File: src/rtl/drm_bist.sv
`default_nettype none
// ============================================================================
// drm_bist : self-test controller for the drm_tag dual-port RAM.
//            Fills every word with a pattern, reads it back, and reports a verdict.
// Revision : 1.0
// ============================================================================
module drm_bist #(
    parameter int ADDR_WIDTH    = 6,
    parameter int DATA_WIDTH    = 8,
    parameter int RD_LATENCY    = 1,
    parameter int ERR_CNT_WIDTH = 3
) (
    input  logic                                           clk,
    input  logic                                           rst_n,
    input  logic                                           start,
    input  logic                                           mode,
    output logic                                           busy,
    output logic                                           done,
    output logic                                           pass,
    output logic [ERR_CNT_WIDTH-1:0]                       err_cnt,
    output logic [ADDR_WIDTH-1:0]                          first_err_addr,
    output logic                                           mem_wr_en,
    output logic [ADDR_WIDTH-1:0]                          mem_wr_addr,
    output logic [DATA_WIDTH-1:0]                          mem_wr_data,
    output logic [((DATA_WIDTH/8 > 0) ? DATA_WIDTH/8 : 1)-1:0] mem_wr_byte_en,
    output logic [ADDR_WIDTH-1:0]                          mem_rd_addr,
    input  logic [DATA_WIDTH-1:0]                          mem_rd_data
);

    localparam int BE_WIDTH  = (DATA_WIDTH/8 > 0) ? DATA_WIDTH/8 : 1;
    localparam int CNT_WIDTH = ADDR_WIDTH + 1;
    localparam logic [CNT_WIDTH-1:0] LAST_CNT  = CNT_WIDTH'(1 << ADDR_WIDTH);
    localparam logic [CNT_WIDTH-1:0] DRAIN_CNT = CNT_WIDTH'(RD_LATENCY);
    localparam logic [CNT_WIDTH-1:0] CNT_ONE   = CNT_WIDTH'(1);

    typedef enum logic [2:0] {
        S_IDLE  = 3'd0,
        S_WRITE = 3'd1,
        S_GAP   = 3'd2,
        S_READ  = 3'd3,
        S_DRAIN = 3'd4,
        S_DONE  = 3'd5
    } state_t;

    state_t                   state_q;
    logic [CNT_WIDTH-1:0]     cnt_q;
    logic                     mode_q;
    logic                     busy_q;
    logic                     done_q;
    logic                     wr_en_q;
    logic [ADDR_WIDTH-1:0]    wr_addr_q;
    logic [DATA_WIDTH-1:0]    wr_data_q;
    logic [ADDR_WIDTH-1:0]    rd_addr_q;
    logic [ERR_CNT_WIDTH-1:0] err_cnt_q;
    logic [ERR_CNT_WIDTH-1:0] err_cnt_d;
    logic [ADDR_WIDTH-1:0]    first_err_q;
    logic [ADDR_WIDTH-1:0]    first_err_d;

    logic                     pipe_vld_q  [RD_LATENCY];
    logic [DATA_WIDTH-1:0]    pipe_exp_q  [RD_LATENCY];
    logic [ADDR_WIDTH-1:0]    pipe_addr_q [RD_LATENCY];
    logic                     w_mismatch;

    // Mode 0: all-ones minus address; mode 1: 0101.. on even, 1010.. on odd addresses.
    function automatic logic [DATA_WIDTH-1:0] pattern(input logic m, input logic [ADDR_WIDTH-1:0] a);
        logic [DATA_WIDTH-1:0] p;
        p = ~DATA_WIDTH'(a);
        if (m) begin
            for (int i = 0; i < DATA_WIDTH; i++) begin
                p[i] = a[0] ^ ~i[0];
            end
        end
        return p;
    endfunction

    // Expected word travels alongside the RAM read latency so it meets mem_rd_data.
    always_ff @(posedge clk or negedge rst_n) begin
        if (!rst_n) begin
            for (int i = 0; i < RD_LATENCY; i++) begin
                pipe_vld_q[i]  <= 1'b0;
                pipe_exp_q[i]  <= '0;
                pipe_addr_q[i] <= '0;
            end
        end else begin
            pipe_vld_q[0]  <= (state_q == S_READ);
            pipe_exp_q[0]  <= pattern(mode_q, rd_addr_q);
            pipe_addr_q[0] <= rd_addr_q;
            for (int i = 1; i < RD_LATENCY; i++) begin
                pipe_vld_q[i]  <= pipe_vld_q[i-1];
                pipe_exp_q[i]  <= pipe_exp_q[i-1];
                pipe_addr_q[i] <= pipe_addr_q[i-1];
            end
        end
    end

    assign w_mismatch = pipe_vld_q[RD_LATENCY-1] && (mem_rd_data != pipe_exp_q[RD_LATENCY-1]);

    always_comb begin
        err_cnt_d   = err_cnt_q;
        first_err_d = first_err_q;
        if (w_mismatch) begin
            if (err_cnt_q != '1) begin
                err_cnt_d = err_cnt_q + ERR_CNT_WIDTH'(1);
            end
            if (err_cnt_q == '0) begin
                first_err_d = pipe_addr_q[RD_LATENCY-1];
            end
        end
    end

    always_ff @(posedge clk or negedge rst_n) begin
        if (!rst_n) begin
            state_q     <= S_IDLE;
            cnt_q       <= '0;
            mode_q      <= 1'b0;
            busy_q      <= 1'b0;
            done_q      <= 1'b0;
            wr_en_q     <= 1'b0;
            wr_addr_q   <= '0;
            wr_data_q   <= '0;
            rd_addr_q   <= '0;
            err_cnt_q   <= '0;
            first_err_q <= '0;
        end else begin
            err_cnt_q   <= err_cnt_d;
            first_err_q <= first_err_d;
            case (state_q)
                S_IDLE, S_DONE: begin
                    if (start) begin
                        state_q     <= S_WRITE;
                        mode_q      <= mode;
                        busy_q      <= 1'b1;
                        done_q      <= 1'b0;
                        err_cnt_q   <= '0;
                        first_err_q <= '0;
                        wr_en_q     <= 1'b1;
                        wr_addr_q   <= '0;
                        wr_data_q   <= pattern(mode, {ADDR_WIDTH{1'b0}});
                        cnt_q       <= CNT_ONE;
                    end
                end
                S_WRITE: begin
                    // cnt_q holds the next address; reaching N means address N-1 is on the bus.
                    if (cnt_q == LAST_CNT) begin
                        state_q   <= S_GAP;
                        wr_en_q   <= 1'b0;
                        wr_addr_q <= '0;
                        wr_data_q <= '0;
                        cnt_q     <= '0;
                    end else begin
                        wr_addr_q <= cnt_q[ADDR_WIDTH-1:0];
                        wr_data_q <= pattern(mode_q, cnt_q[ADDR_WIDTH-1:0]);
                        cnt_q     <= cnt_q + CNT_ONE;
                    end
                end
                S_GAP: begin
                    state_q   <= S_READ;
                    rd_addr_q <= '0;
                    cnt_q     <= CNT_ONE;
                end
                S_READ: begin
                    if (cnt_q == LAST_CNT) begin
                        state_q   <= S_DRAIN;
                        rd_addr_q <= '0;
                        cnt_q     <= CNT_ONE;
                    end else begin
                        rd_addr_q <= cnt_q[ADDR_WIDTH-1:0];
                        cnt_q     <= cnt_q + CNT_ONE;
                    end
                end
                S_DRAIN: begin
                    if (cnt_q == DRAIN_CNT) begin
                        state_q <= S_DONE;
                        busy_q  <= 1'b0;
                        done_q  <= 1'b1;
                        cnt_q   <= '0;
                    end else begin
                        cnt_q <= cnt_q + CNT_ONE;
                    end
                end
                default: begin
                    state_q <= S_IDLE;
                end
            endcase
        end
    end

    assign busy           = busy_q;
    assign done           = done_q;
    assign pass           = done_q && (err_cnt_q == '0);
    assign err_cnt        = err_cnt_q;
    assign first_err_addr = first_err_q;
    assign mem_wr_en      = wr_en_q;
    assign mem_wr_addr    = wr_addr_q;
    assign mem_wr_data    = wr_data_q;
    assign mem_wr_byte_en = {BE_WIDTH{1'b1}};
    assign mem_rd_addr    = rd_addr_q;

endmodule
`default_nettype wire

File: config.mk
export PLATFORM = asap7
export DESIGN_NAME = drm_bist
export DESIGN_NICKNAME = d
export VERILOG_FILES = /design/src/rtl/drm_bist.sv
export SDC_FILE = /design/constraint.sdc
export NUM_CORES = 1
export LEC_CHECK = 0
export BUFFER_PORTS_ARGS = -buffer_cell BUFx2_ASAP7_75t_R
export CORE_AREA = 2 2 13.9 14.1
export CORNER = TC
export CTS_BUF_LIST = BUFx4_ASAP7_75t_R
export CTS_CLUSTER_SIZE = 28
export DETAILED_ROUTE_END_ITERATION = 10
export DIE_AREA = 0 0 15.9 16.1
export GPL_TIMING_DRIVEN = 0
export PLACE_DENSITY_LB_ADDON = 0.15
export SLEW_MARGIN = 20
export SYNTH_ARGS = -nofsm -noshare
export SYNTH_HDL_FRONTEND = slang
export SYNTH_SLANG_ARGS = --single-unit
export TNS_END_PERCENT = 50
File: constraint.sdc
# times in ps, capacitances in fF
create_clock -name clk -period 340 [get_ports clk]
set_clock_uncertainty 20 [all_clocks]
set_input_delay 0 -clock clk [delete_from_list [all_inputs] [get_ports clk]]
set_output_delay 0 -clock clk [all_outputs]
set_load 5 [all_outputs]
== Word level (Yosys, flattened, before mapping) ==
Index checks and enable logic that the tools add are counted.

* Logic and storage cells: 84
* Register bits: 58
* Bits of input ports: 12
* Output and inout bits: 34

* Equality and inequality tests: 13
* Muxes and demuxes: 36
* Add/subtract/negate cells: 2
* Reduce and logical (&&, ||, !) cells: 15
* Bitwise gates (word level): 4

{| class="wikitable"
|+ Operators by type and width
! cell !! number
|-
| 8-bit two-way mux || 5
|-
| 6-bit two-way mux || 6
|-
| 7-bit one-hot mux with 5 select lines || 1
|-
| 7-bit two-way mux || 4
|-
| 3-bit two-way mux || 8
|-
| 6-bit one-hot mux with 2 select lines || 2
|-
| 6-bit inverter with 8-bit output || 2
|-
| 8-bit one-hot mux with 2 select lines || 1
|-
| 3-bit one-hot mux with 5 select lines || 1
|-
| 8-bit inequality test || 1
|-
| 7-bit by 1-bit adder with 7-bit output (second input constant) || 1
|-
| 7-bit by 1-bit equality test with 1-bit output (second input constant) || 1
|-
| 7-bit equality test (second input constant) || 1
|-
| 3-bit by 2-bit equality test with 1-bit output (second input constant) || 2
|-
| 3-bit equality test (second input constant) || 2
|-
| 3-bit logical NOT || 2
|-
| 2-bit inequality test (second input constant) || 3
|-
| 1-bit one-hot mux with 2 select lines || 3
|-
| 2-bit AND reduction || 3
|-
| 3-bit AND reduction || 2
|-
| 2-bit nonzero test || 3
|-
| 1-bit two-way mux || 5
|-
| 5-bit nonzero test || 1
|-
| 4-bit AND reduction || 1
|-
| other kinds (7) || 9
|}

== Logic depth before layout (Yosys ltp) ==
Gate-level depths: netlist (run 1).

* Word-level depth: 5
* Mapped depth: 6
* Depth with buffers taken out: 5

== Worst setup path before layout (run 1) ==
OpenSTA, ideal clock, no wires.

* Kind: register -> register
* Start point: register cnt_q[5]
* End point: register state_q[0]
* Path buffers: 0
* Clock period less this slack: 278.6 ps
* Data required time: 298.3 ps
* Data arrival time: 236.9 ps
* Stages on the path, launching flop included: 6
* Library setup time: 21.7 ps
* Setup slack: 61.4 ps
* Cells stage by stage: DFFASRHQNx1 > AND5x2 > AND3x4 > OAI22x1 > OR2x2 > AO32x1

* Cells in the longest elaborated chain, start to end: 3
* Elaborated cells on any way between the ends: 6
* Classes of those cells: eq/ne: 5; reduce/logical: 1

{| class="wikitable"
|+ RTL lines
! what !! line !! text
|-
| start: declaration || 46 || <nowiki>logic [CNT_WIDTH-1:0] cnt_q;</nowiki>
|-
| start signal: assignment || 153 || <nowiki>cnt_q <= cnt_q + CNT_ONE;</nowiki>
|-
| start signal: assignment || 168 || <nowiki>cnt_q <= cnt_q + CNT_ONE;</nowiki>
|-
| start signal: assignment || 178 || <nowiki>cnt_q <= cnt_q + CNT_ONE;</nowiki>
|-
| 7-bit by 1-bit equality test with 1-bit output / 7-bit equality test (equally long branches) || 172, 144, 162 ||
|-
| 2-bit inequality test (no line) / 2-bit by 1-bit inequality test with 1-bit output (equally long branches) || -- ||
|-
| 4-bit AND reduction (no line) (*) || -- ||
|-
| end signal: assignment || 163 || <nowiki>state_q <= S_DRAIN;</nowiki>
|-
| end signal: assignment || 173 || <nowiki>state_q <= S_DONE;</nowiki>
|-
| end signal: assignment || 182 || <nowiki>state_q <= S_IDLE;</nowiki>
|-
| end: declaration || 45 || <nowiki>state_t state_q;</nowiki>
|}

Every way passes the cells marked *; elsewhere a longest branch is shown, timed or not.
A chain may end at the register's enable or synchronous reset.

== Worst setup path after layout (run 1) ==
Ends and elaborated chain as after synthesis.

==> results of run 1 <==
-- cells in the mapped netlist --
library cell	n	area share [%]
NAND3x1_ASAP7_75t_R	2	0.77
DFFASRHQNx1_ASAP7_75t_R	58	53
INVx1_ASAP7_75t_R	48	5.1
AOI211x1_ASAP7_75t_R	1	0.42
AO221x1_ASAP7_75t_R	3	1.1
OA21x2_ASAP7_75t_R	11	2.7
AO21x1_ASAP7_75t_R	15	3.2
BUFx3_ASAP7_75t_R	4	0.84
NAND2x2_ASAP7_75t_R	1	0.35
AOI21x1_ASAP7_75t_R	2	0.56
BUFx4f_ASAP7_75t_R	1	0.28
XNOR2x2_ASAP7_75t_R	1	0.39
NOR2x1_ASAP7_75t_R	12	2.5
INVx2_ASAP7_75t_R	1	0.14
AND4x1_ASAP7_75t_R	3	0.74
OAI22x1_ASAP7_75t_R	4	1.4
OA222x2_ASAP7_75t_R	2	0.84
OR3x1_ASAP7_75t_R	15	3.2
AO31x2_ASAP7_75t_R	1	0.56
BUFx2_ASAP7_75t_R	6	1.1
MAJx2_ASAP7_75t_R	1	0.32
AO22x1_ASAP7_75t_R	1	0.32
AO32x1_ASAP7_75t_R	1	0.28
OA211x2_ASAP7_75t_R	8	2.3
AND5x2_ASAP7_75t_R	1	0.70
AND3x1_ASAP7_75t_R	11	2.3
TIEHIx1_ASAP7_75t_R	1	0.11
NAND2x1_ASAP7_75t_R	12	2.5
OR4x1_ASAP7_75t_R	2	0.49
XOR2x2_ASAP7_75t_R	8	3.1
OAI21x1_ASAP7_75t_R	13	3.7
AND3x4_ASAP7_75t_R	2	0.99
BUFx6f_ASAP7_75t_R	1	0.35
XNOR2x1_ASAP7_75t_R	1	0.42
OR2x2_ASAP7_75t_R	5	1.1
AO21x2_ASAP7_75t_R	1	0.25
AND2x2_ASAP7_75t_R	8	1.7
-- logic make-up after synthesis --
family	after synthesis
xor gates and xnor gates	10
AOI/OAI and AO/OA	63
adders and majority gates	1
and+or+nand+nor	74
buffers and inverters	61
other	1
DFF	58
-- worst min path at each step --
stage	cells after the start	slack (ps)	end
after global routing	5	1	err_cnt[0]
after detailed placement	1	-0.6	mem_wr_data[7]
final	5	2	err_cnt[0]
after floorplan	0	-41	busy
after global placement	4	25	mem_wr_data[3]
after CTS	5	1	err_cnt[0]
-- layer usage --
| metal | routed length [µm] | GRT usage [%] | up-vias | share of wire, % |
|---|---|---|---|---|
| M1 | - | - | 1077 | - |
| M4 | 54 | 1.50 | 39 | 6.2 |
| M2 | 353 | 9.40 | 1558 | 40 |
| M6 | 0 | 0 | 0 | 0 |
| M3 | 433 | 8.64 | 94 | 49 |
| M5 | 34 | 1.73 | 0 | 3.9 |
| M7 | 0 | 0 | - | 0 |
-- metrics by stage --
stage	cells	total power (W)	worst slack [ps]	util [%]	area (µm²)
2_1_floorplan	326	0.000746	61.4	-	44.0
3_3_place_gp	458	0.000850	33.0	35.4	49.7
3_5_place_dp	460	0.000853	33.1	35.8	50.3
4_1_cts	489	0.000991	30.1	37.4	52.6
5_1_grt	489	0.00102	19.6	37.4	52.6
6_report	489	0.000979	31.8	37.4	52.6
-- area by class of cell --
cell class	instances	area (µm²)
Inverter	49	2.16
Tie cell	59	2.58
Timing Repair Buffer	59	4.68
Tap cell	88	2.57
Fill cell	716	87.9
Buffer	12	1.05
Clock buffer	9	0.919
Clock inverter	7	0.467
Multi-Input combinational cell	148	16.2
Sequential cell	58	22.0
-- flip-flops by register name, indices dropped and copies added, names as in the netlist --
name and cells:
busy 1, cnt_q 7, done 1, err_cnt 3, first_err_addr 6, mem_rd_addr 6
mem_wr_addr 6, mem_wr_data 8, mem_wr_en 1, mode_q 1, pipe_addr_q 6, pipe_exp_q 8
pipe_vld_q 1, state_q 3
-- worst max-delay path, delay by kind of cell (launching register included) --
family,cells,cell delay [ps]
simple gates,3,117
compound gates,2,61
flops,1,90
-- power by group --
group          internal [W]  switching (W)
Combinational      0.000221       0.000297
Sequential         0.000280      0.0000488
Clock             0.0000540      0.0000785
==> summary.md, run 1 <==
| Metric | Value |
|---|---|
| Main combinational cell family by area after synthesis | compound AO/OA/AOI/OAI gates |
| Vias in the first global route | 2640 |
| Setup CP Type | reg2reg |
| Setup crit end | state_q[0] |
| Signed area change from the synthesized netlist to the final layout | 27.0% |
| Final routed DRC violation total | 0 |
| Final Wtd Congestion | between 0.5 and 0.6 |
| Die X-Extent | 15.9 µm |
| Average routed wire per standard cell | about 1.8 µm |
| Post-Route WL | around 880 µm |
| Count of endpoints failing setup in the final report | 0 |
| Post-CTS setup-driven buffer insertion count | 0 |
| Source-to-sink clock delay at the later pin of the worst-skew pair | a little over 60 ps |
| Gate count after technology mapping | about 270 |
| Maximum frequency from static timing analysis | 3240 MHz |
| Launching element of the worst setup path | cnt_q[5] |
| Via Count | 2768 |
| Adder and majority gate portion of the synthesized area | 0.317% |
| Antenna violation net count after detailed routing | 0 |
| Maximum number of buffers from clock root to sink | 2 |
| Total Die Area | ~260 µm² |
| Cell with the largest stage delay on the worst path | DFFASRHQNx1_ASAP7_75t_R |
| H-Tree Level Count | 3 |
| List of cells traversed by the critical path | AND5x2 > AND3x4 > OAI22x1 > OR2x2 > AO32x1 |
| Initial cell density of the core | approximately 30% |
| Worst reg2reg path endpoint | state_q[0] |
| Area fraction in compound gates after synthesis | about 17% |
| Post-synthesis sequential area ratio | a little over half |
| Kind of end point of the critical path | flip-flop |
| Transition time at the pin with the least slew margin | about 100 ps |
| Final Hold Violating Endpoints | 0 |
| Pin count of the biggest net entering global routing | 21 |
| CTS tree | done |
| Overall fraction of global-route tracks in use | under 10% |
| Count of synthesis-stage warnings from yosys | 1 |
| CP startpoint kind | flip-flop |
| Register bit total from synthesis | 58 |
| DIE HEIGHT | approximately 16 µm |
| Final TNS setup | 0 ps |
| Root buffer cell | BUFx4_ASAP7_75t_R |
| Max-cap check violation count | 0 |
| Area share of and/or/nand/nor cells after synthesis | ~17% |
| Unrepaired setup endpoints after global routing | no |
| HPWL after DPL | between 600 and 700 µm |
| Slew HR | between 60% and 70% |
| Peak supply drop | 2.96 mV |
| PostCTS Resize Cnt | 0 |
| P_leak | between 30 and 40 nW |
| Most frequent cells in the layout | BUFx2_ASAP7_75t_R, TIEHIx1_ASAP7_75t_R, DFFASRHQNx1_ASAP7_75t_R |
| Fraction of synthesized cell area in xor and xnor cells | under 10% |
| Arr. time, crit path | about 330 ps |
| Antenna diode count | 0 |
| FF-to-FF Start | cnt_q[5] |
| Rows | 44 |
| Min Tclk post-route | between 300 and 400 ps |
| Depth of the most critical reg-to-reg path | 5 |
| Gr ovfl total | 0 |
| Worst min-delay path class | in2reg |
| Post-Route Hold Slack | about 2.4 ps |
| Net total in the final layout | around 410 |
| CTS sink count | 58 |
| Placeable core area | approximately 140 µm² |
| Power per Cell Area | around 19000 nW/µm² |
| Clock input transition at the sequential cells of the worst setup and hold paths | 21 ps |
| Fraction of final layout cells sized beyond drive strength 1 | 34.4% |
| Max-slew violation count | 0 |
| Worst path required time | roughly 360 ps |
| Number of top-level pins | 46 |
| Number of distinct standard cells referenced by the synthesized netlist | 37 |
| Vias per cell | 5.66 |
| Highest cell delay on the worst timing path | approximately 90 ps |
| Port buffer count | 44 |
| Mean cell area of the mapped netlist | 0.155 µm² |
| Flop-to-flop setup slack | ~32 ps |
| DRC violation total after the first TritonRoute iteration | 59 |
| Leading cell type in the layout, fill and taps excluded | BUFx2_ASAP7_75t_R |
| Post-synth design cell area | roughly 41 µm² |
| Final period util | about nine tenths |
| First-pass GRT wire length | about 1400 µm |
| Hold wc startpoint | mem_rd_data[6] |
| Outcome | complete, no violations |
| Num CTS Buffers | 9 |
| Number of search-and-repair iterations in the first detailed-routing pass | 3 |
| Critical-path maximum fanout | 8 |
| Cts-stage hold buffer count | 13 |
Note: power is estimated with default switching activity, not from simulation.
==> run 2, diff against run 1 <==
- SETUP_SLACK_MARGIN: unset -> 50.0
==> summary.md, run 2 (same netlist as run 1, synthesis figures left out) <==
| Metric | Value |
|---|---|
| Placed Area | 50.3 µm² (unchanged) |
| Kind of end point of the critical path | flip-flop |
| Hold wc startpoint | mem_rd_data[6] |
| Unrepaired setup endpoints after global routing | no |
| Final Wtd Congestion | 0.528 (unchanged) |
| Fraction of final layout cells sized beyond drive strength 1 | 36.4% (+2.0 points) |
| FF-to-FF Start | state_q[0] |
| Number of top-level pins | 46 (unchanged) |
| Via Count | 2823 (+2.0%) |
| Peak supply drop | 3.21 mV (+8.6%) |
| Initial cell density of the core | 29.5% (unchanged) |
| Post-Route WL | 892 µm (+1.8%) |
| Antenna diode count | 0 (unchanged) |
| Number of fill cells | 716 (unchanged) |
| Slew HR | 69.2% (+0.47 points) |
| Post-layout instance count excluding filler cells | 500 (+2.2%) |
| First-pass GRT wire length | 1410 µm (+0.86%) |
| Number of search-and-repair iterations in the first detailed-routing pass | 4 (+1) |
| Power per Cell Area | 18800 nW/µm² (+0.74%) |
| Rows | 44 (unchanged) |
| Setup CP Type | reg2reg |
| Pin count of the biggest net entering global routing | 21 (unchanged) |
| Critical-path maximum fanout | 8 (unchanged) |
| Max-cap check violation count | 0 (unchanged) |
| HPWL after DPL | 671 µm (unchanged) |
| Final TNS setup | 0 ps (unchanged) |
| Maximum frequency from static timing analysis | 3520 MHz (+8.5%) |
| Maximum number of buffers from clock root to sink | 2 (unchanged) |
| CTS tree | done |
| Leading cell type in the layout, fill and taps excluded | BUFx2_ASAP7_75t_R |
| Count of endpoints failing setup in the final report | 0 (unchanged) |
| Arr. time, crit path | 311 ps (-21 ps) |
| Num CTS Buffers | 9 (unchanged) |
| Gr ovfl total | 0 (unchanged) |
| P_leak | 36.7 nW (+5.1%) |
| Total Die Area | 256 µm² (unchanged) |
| Min Tclk post-route | 284 ps (-24.0 ps) |
| Final Hold Violating Endpoints | 0 (unchanged) |
| H-Tree Level Count | 3 (unchanged) |
| Final period util | 83.6% (-7.1 points) |
| Port buffer count | 44 (unchanged) |
| Most frequent cells in the layout | BUFx2_ASAP7_75t_R, TIEHIx1_ASAP7_75t_R, DFFASRHQNx1_ASAP7_75t_R |
| Source-to-sink clock delay at the later pin of the worst-skew pair | 62 ps (about the same) |
| Antenna violation net count after detailed routing | 0 (unchanged) |
| Outcome | complete, no violations |
| Signed area change from the synthesized netlist to the final layout | 29.6% |
| Vias in the first global route | 2669 (+1.1%) |
| Max-slew violation count | 0 (unchanged) |
| DRC violation total after the first TritonRoute iteration | 73 (+24%) |
| Overall fraction of global-route tracks in use | 4.40% (+0.035 points) |
| Placeable core area | 140 µm² (unchanged) |
| Launching element of the worst setup path | state_q[0] |
| Net total in the final layout | 419 (+2.7%) |
| Vias per cell | 5.65 (-0.26%) |
| Clock input transition at the sequential cells of the worst setup and hold paths | 21 ps (about the same) |
| DIE HEIGHT | 16.1 µm (unchanged) |
| Worst path required time | 367 ps (+3 ps) |
| Final routed DRC violation total | 0 (unchanged) |
| Worst min-delay path class | in2reg |
| Finished layout cell area | 53.7 µm² (+2.1%) |
| CTS sink count | 58 (unchanged) |
| Transition time at the pin with the least slew margin | 98.5 ps (-1.50 ps) |
| Root buffer cell | BUFx4_ASAP7_75t_R |
| CP startpoint kind | flip-flop |
| # placed instances | 460 (unchanged) |
| Average routed wire per standard cell | 1.78 µm (-0.41%) |
| Die X-Extent | 15.9 µm (unchanged) |
[run 2: changes by cell type in the layout (fill, tap and decap cells not counted)]
| cell | before | now |
|---|---|---|
| BUFx6f_ASAP7_75t_R | 1 | 3 |
| INVx1_ASAP7_75t_R | 48 | 47 |
| BUFx3_ASAP7_75t_R | 4 | 16 |
| INVx2_ASAP7_75t_R | 5 | 6 |
| BUFx4f_ASAP7_75t_R | 1 | 0 |
| BUFx2_ASAP7_75t_R | 63 | 61 |
[run 2: path summary, 6_finish.rpt]
check                            endpoint  slack [ps]  depth (start not counted)
setup / recovery                 cnt_q[6]          56                          6
hold / removal                 err_cnt[0]           3                          5
setup reg to reg                 cnt_q[6]          56                          6
hold reg to reg            mem_wr_data[5]          38                          1
max in group asynchronous   pipe_exp_q[1]         196                          8
min in group asynchronous  mem_wr_data[7]           9                          6
[run 2: area by class of cell]
class                           count  area, µm²  share of cell area (%)
Clock buffer                        9      0.919                    1.71
Timing Repair Buffer               70       5.66                    10.5
Inverter                           49       2.17                    4.05
Tap cell                           88       2.57                    4.78
Sequential cell                    58       22.0                    41.0
Clock inverter                      7      0.467                   0.869
Tie cell                           59       2.58                    4.81
Buffer                             12       1.15                    2.15
Multi-Input combinational cell    148       16.2                    30.1
[run 2: what timing repair did]
item                                    CTS  global route
pin swaps                                 0             3
endpoints found under the setup margin    8             9
hold buffers                             12             0
resized for setup                         1             3
setup buffers                             4             8
hold endpoints to repair                 56             0
[run 2: where the power goes]
group	internal, W	total [W]	leakage, nW	switching, W
Sequential	0.000280	0.000323	9.63	0.0000435
Combinational	0.000243	0.000551	25.6	0.000308
Clock	0.0000540	0.000132	1.53	0.0000780
[run 2: stage by stage]
stage	total power, W	worst slack, ps	utilization (%)	hold slack [ps]
floorplan	0.000746	61.4	-	-41.2
global placement	0.000850	33.0	35.4	25.4
detailed placement	0.000853	33.1	35.8	-0.600
CTS	0.000995	49.0	37.6	0.977
global route	0.00105	49.0	38.2	1.19
finish	0.00101	55.8	38.2	2.52
[run 2: routing by layer]
layer | GRT usage [%] | wire length, µm | up-vias
M1 | - | - | 1099
M2 | 9.51 | 354 | 1569
M3 | 8.70 | 440 | 116
M4 | 1.50 | 62 | 39
M5 | 1.73 | 34 | 0
M6 | 0 | 0 | 0
M7 | 0 | 0 | -
[run 2: critical path, cell delays in order (launching register included)]
cell and delay [ps]:
DFFASRHQNx1_ASAP7_75t_R 64, BUFx3_ASAP7_75t_R 23, XNOR2x2_ASAP7_75t_R 41, AO31x2_ASAP7_75t_R 34
OR4x1_ASAP7_75t_R 48, XNOR2x1_ASAP7_75t_R 15, OA21x2_ASAP7_75t_R 23
==> run 3, diff against run 2 <==
- clock period: 340 -> 260 ps (I/O delays scaled with it)
==> summary.md, run 3 (same netlist as run 1, synthesis figures left out) <==
| Metric | Value |
|---|---|
| Outcome | finished with violations |
| Violations in the final reports | setup timing |
| Finished layout cell area | 57.7 µm² (+7.6%) |
| Post-Route Hold Slack | 3.29 ps (+0.768 ps) |
| Placed Area | 50.8 µm² (+1.1%) |
| Net switching share of the total power | 40.8% (-1.9 points) |
| Total Die Area | 256 µm² (unchanged) |
| Kind of end point of the critical path | flip-flop |
| DRC violation total after the first TritonRoute iteration | 60 (-18%) |
| First-pass GRT wire length | 1470 µm (+4.3%) |
| Setup CP Type | reg2reg |
| CTS tree | done |
| Num CTS Buffers | 9 (unchanged) |
| CP startpoint kind | flip-flop |
| Sw Pwr | 0.000594 W (+38%) |
| CTS sink count | 58 (unchanged) |
| Unrepaired setup endpoints after global routing | yes |
| Combinational Power Share | 58.9% (+4.1 points) |
| Slack of the critical path | -13.9 ps (-69.7 ps) |
| Max-cap check violation count | 0 (unchanged) |
| Net total in the final layout | 441 (+5.3%) |
| Critical-path maximum fanout | 8 (unchanged) |
| Source-to-sink clock delay at the later pin of the worst-skew pair | 62 ps (about the same) |
| Sequential cell fraction of total power | 29.2% (-2.9 points) |
| Placeable core area | 140 µm² (unchanged) |
| Vias in the first global route | 2809 (+5.2%) |
| Average routed wire per standard cell | 1.81 µm (+1.3%) |
| Die X-Extent | 15.9 µm (unchanged) |
| Maximum number of buffers from clock root to sink | 2 (unchanged) |
| HPWL after DPL | 665 µm (-0.88%) |
| Final period util | 105% (+22 points) |
| Fraction of final layout cells sized beyond drive strength 1 | 43.0% (+6.5 points) |
| WL M3 | 476 µm (+8.2%) |
| Vias per cell | 5.56 (-1.5%) |
| Area occupied by multi-input gates | 16.9 µm² (+4.2%) |
| Max-slew violation count | 0 (unchanged) |
| Signed area change from the synthesized netlist to the final layout | 39.4% |
| Overall power after layout | 0.00146 W (+45%) |
| Final routed DRC violation total | 0 (unchanged) |
| H-Tree Level Count | 3 (unchanged) |
| Final Wtd Congestion | 0.529 (about the same) |
| Sum of M4 wire segment lengths after detailed routing | 82 µm (+32%) |
| Antenna violation net count after detailed routing | 0 (unchanged) |
| Gr ovfl total | 0 (unchanged) |
| P_leak | 44.7 nW (+22%) |
| Peak supply drop | 4.80 mV (+49%) |
| Root buffer cell | BUFx4_ASAP7_75t_R |
| Slew HR | 75.9% (+6.7 points) |
| Worst path required time | 295 ps (-72 ps) |
| Most frequent cells in the layout | TIEHIx1_ASAP7_75t_R, DFFASRHQNx1_ASAP7_75t_R, BUFx2_ASAP7_75t_R |
| Arr. time, crit path | 309 ps (-2 ps) |
| Internal portion of total power | 0.000861 W (+49%) |
| Port buffer count | 44 (unchanged) |
| Transition time at the pin with the least slew margin | 77.1 ps (-21.4 ps) |
| DIE HEIGHT | 16.1 µm (unchanged) |
| Maximum frequency from static timing analysis | 3650 MHz (+3.8%) |
| Pin count of the biggest net entering global routing | 24 (+14%) |
| Cell with the largest stage delay on the worst path | DFFASRHQNx1_ASAP7_75t_R |
| List of cells traversed by the critical path | BUFx6f > AND5x2 > AND3x4 > OAI22x1 > OR2x2 > AO32x1 |
| Clock group share of total power | 11.9% (-1.2 points) |
| Number of search-and-repair iterations in the first detailed-routing pass | 3 (-1) |
| Final Hold Violating Endpoints | 0 (unchanged) |
| Worst slack, placed | -36.9 ps (-70.0 ps) |
| Initial cell density of the core | 29.5% (unchanged) |
| Leading cell type in the layout, fill and taps excluded | TIEHIx1_ASAP7_75t_R |
| Min Tclk post-route | 274 ps (-10.3 ps) |
| Number of fill cells | 722 (+0.84%) |
| Overall fraction of global-route tracks in use | 4.64% (+0.25 points) |
| Sum of routed wire segments on M2 | 364 µm (+2.8%) |
| Number of top-level pins | 46 (unchanged) |
| Register area | 22.0 µm² (unchanged) |
| Clock input transition at the sequential cells of the worst setup and hold paths | 20 ps (about the same) |
| Count of endpoints failing setup in the final report | 12 (+12) |
| Post-Route WL | 942 µm (+5.6%) |
| Highest cell delay on the worst timing path | 60 ps (-5 ps) |
| Antenna diode count | 0 (unchanged) |
| Via Count | 2898 (+2.7%) |
| Power per Cell Area | 25200 nW/µm² (+34%) |
| Worst min-delay path class | in2reg |
| Rows | 44 (unchanged) |
| Final TNS setup | -73.3 ps (-73.3 ps) |
## run 3: critical path: cells and delay by family (launching register included)
kind | cells | cell delay [ps]
AO/OA/AOI/OAI | 2 | 57
flip-flops | 1 | 60
buffers and inverters | 1 | 20
AND/OR/NAND/NOR | 3 | 109
## run 3: layout make-up
cell class                      count  share of cell area (%)
Tie cell                           59                    4.47
Clock inverter                      4                   0.429
Clock buffer                       11                    1.94
Timing Repair Buffer               92                    14.3
Multi-Input combinational cell    148                    29.2
Inverter                           49                    4.04
Tap cell                           88                    4.44
Sequential cell                    58                    38.1
Buffer                             12                    3.11
## run 3: final timing paths
path	start	depth (start not counted)	to	slack, ps
min reg2reg	mem_wr_data[7]	1	mem_wr_data[7]	36
max in group asynchronous	rst_n	8	cnt_q[6]	132
min	mode	7	mem_wr_data[1]	3
max	cnt_q[2]	6	state_q[0]	-14
min in group asynchronous	rst_n	7	first_err_addr[3]	17
max reg2reg	cnt_q[2]	6	state_q[0]	-14
## run 3: per-stage QoR
stage	util, %	cells
finish	41.1	521
global route	41.1	521
CTS	40.2	514
detailed placement	36.2	460
global placement	35.8	458
floorplan	-	326
## run 3: timing repair
item                                    in CTS  in global routing
hold buffers                                12                  0
hold endpoints to repair                    82                  0
setup buffers                               25                  6
resized for setup                           31                 17
gates cloned                                 2                  1
pin swaps                                   33                 25
endpoints found under the setup margin      48                 51
## run 3: power by group through the flow
| stage | registers (W) | logic, W | clock network, W |
|---|---|---|---|
| floorplan | 0.000430 | 0.000568 | 0 |
| CTS | 0.000426 | 0.000822 | 0.000179 |
| finish | 0.000424 | 0.000858 | 0.000173 |
| global placement | 0.000440 | 0.000694 | 0 |
| global route | 0.000431 | 0.000899 | 0.000189 |
| detailed placement | 0.000441 | 0.000697 | 0 |
## run 3: per-layer routing
| layer | part of all wire, % | GRT usage (%) | up-vias |
|---|---|---|---|
| M2 | 39 | 9.62 | 1603 |
| M4 | 8.7 | 2.61 | 34 |
| M3 | 51 | 9.35 | 120 |
| M7 | 0 | 0 | - |
| M1 | - | - | 1141 |
| M5 | 1.9 | 1.05 | 0 |
| M6 | 0 | 0 | 0 |
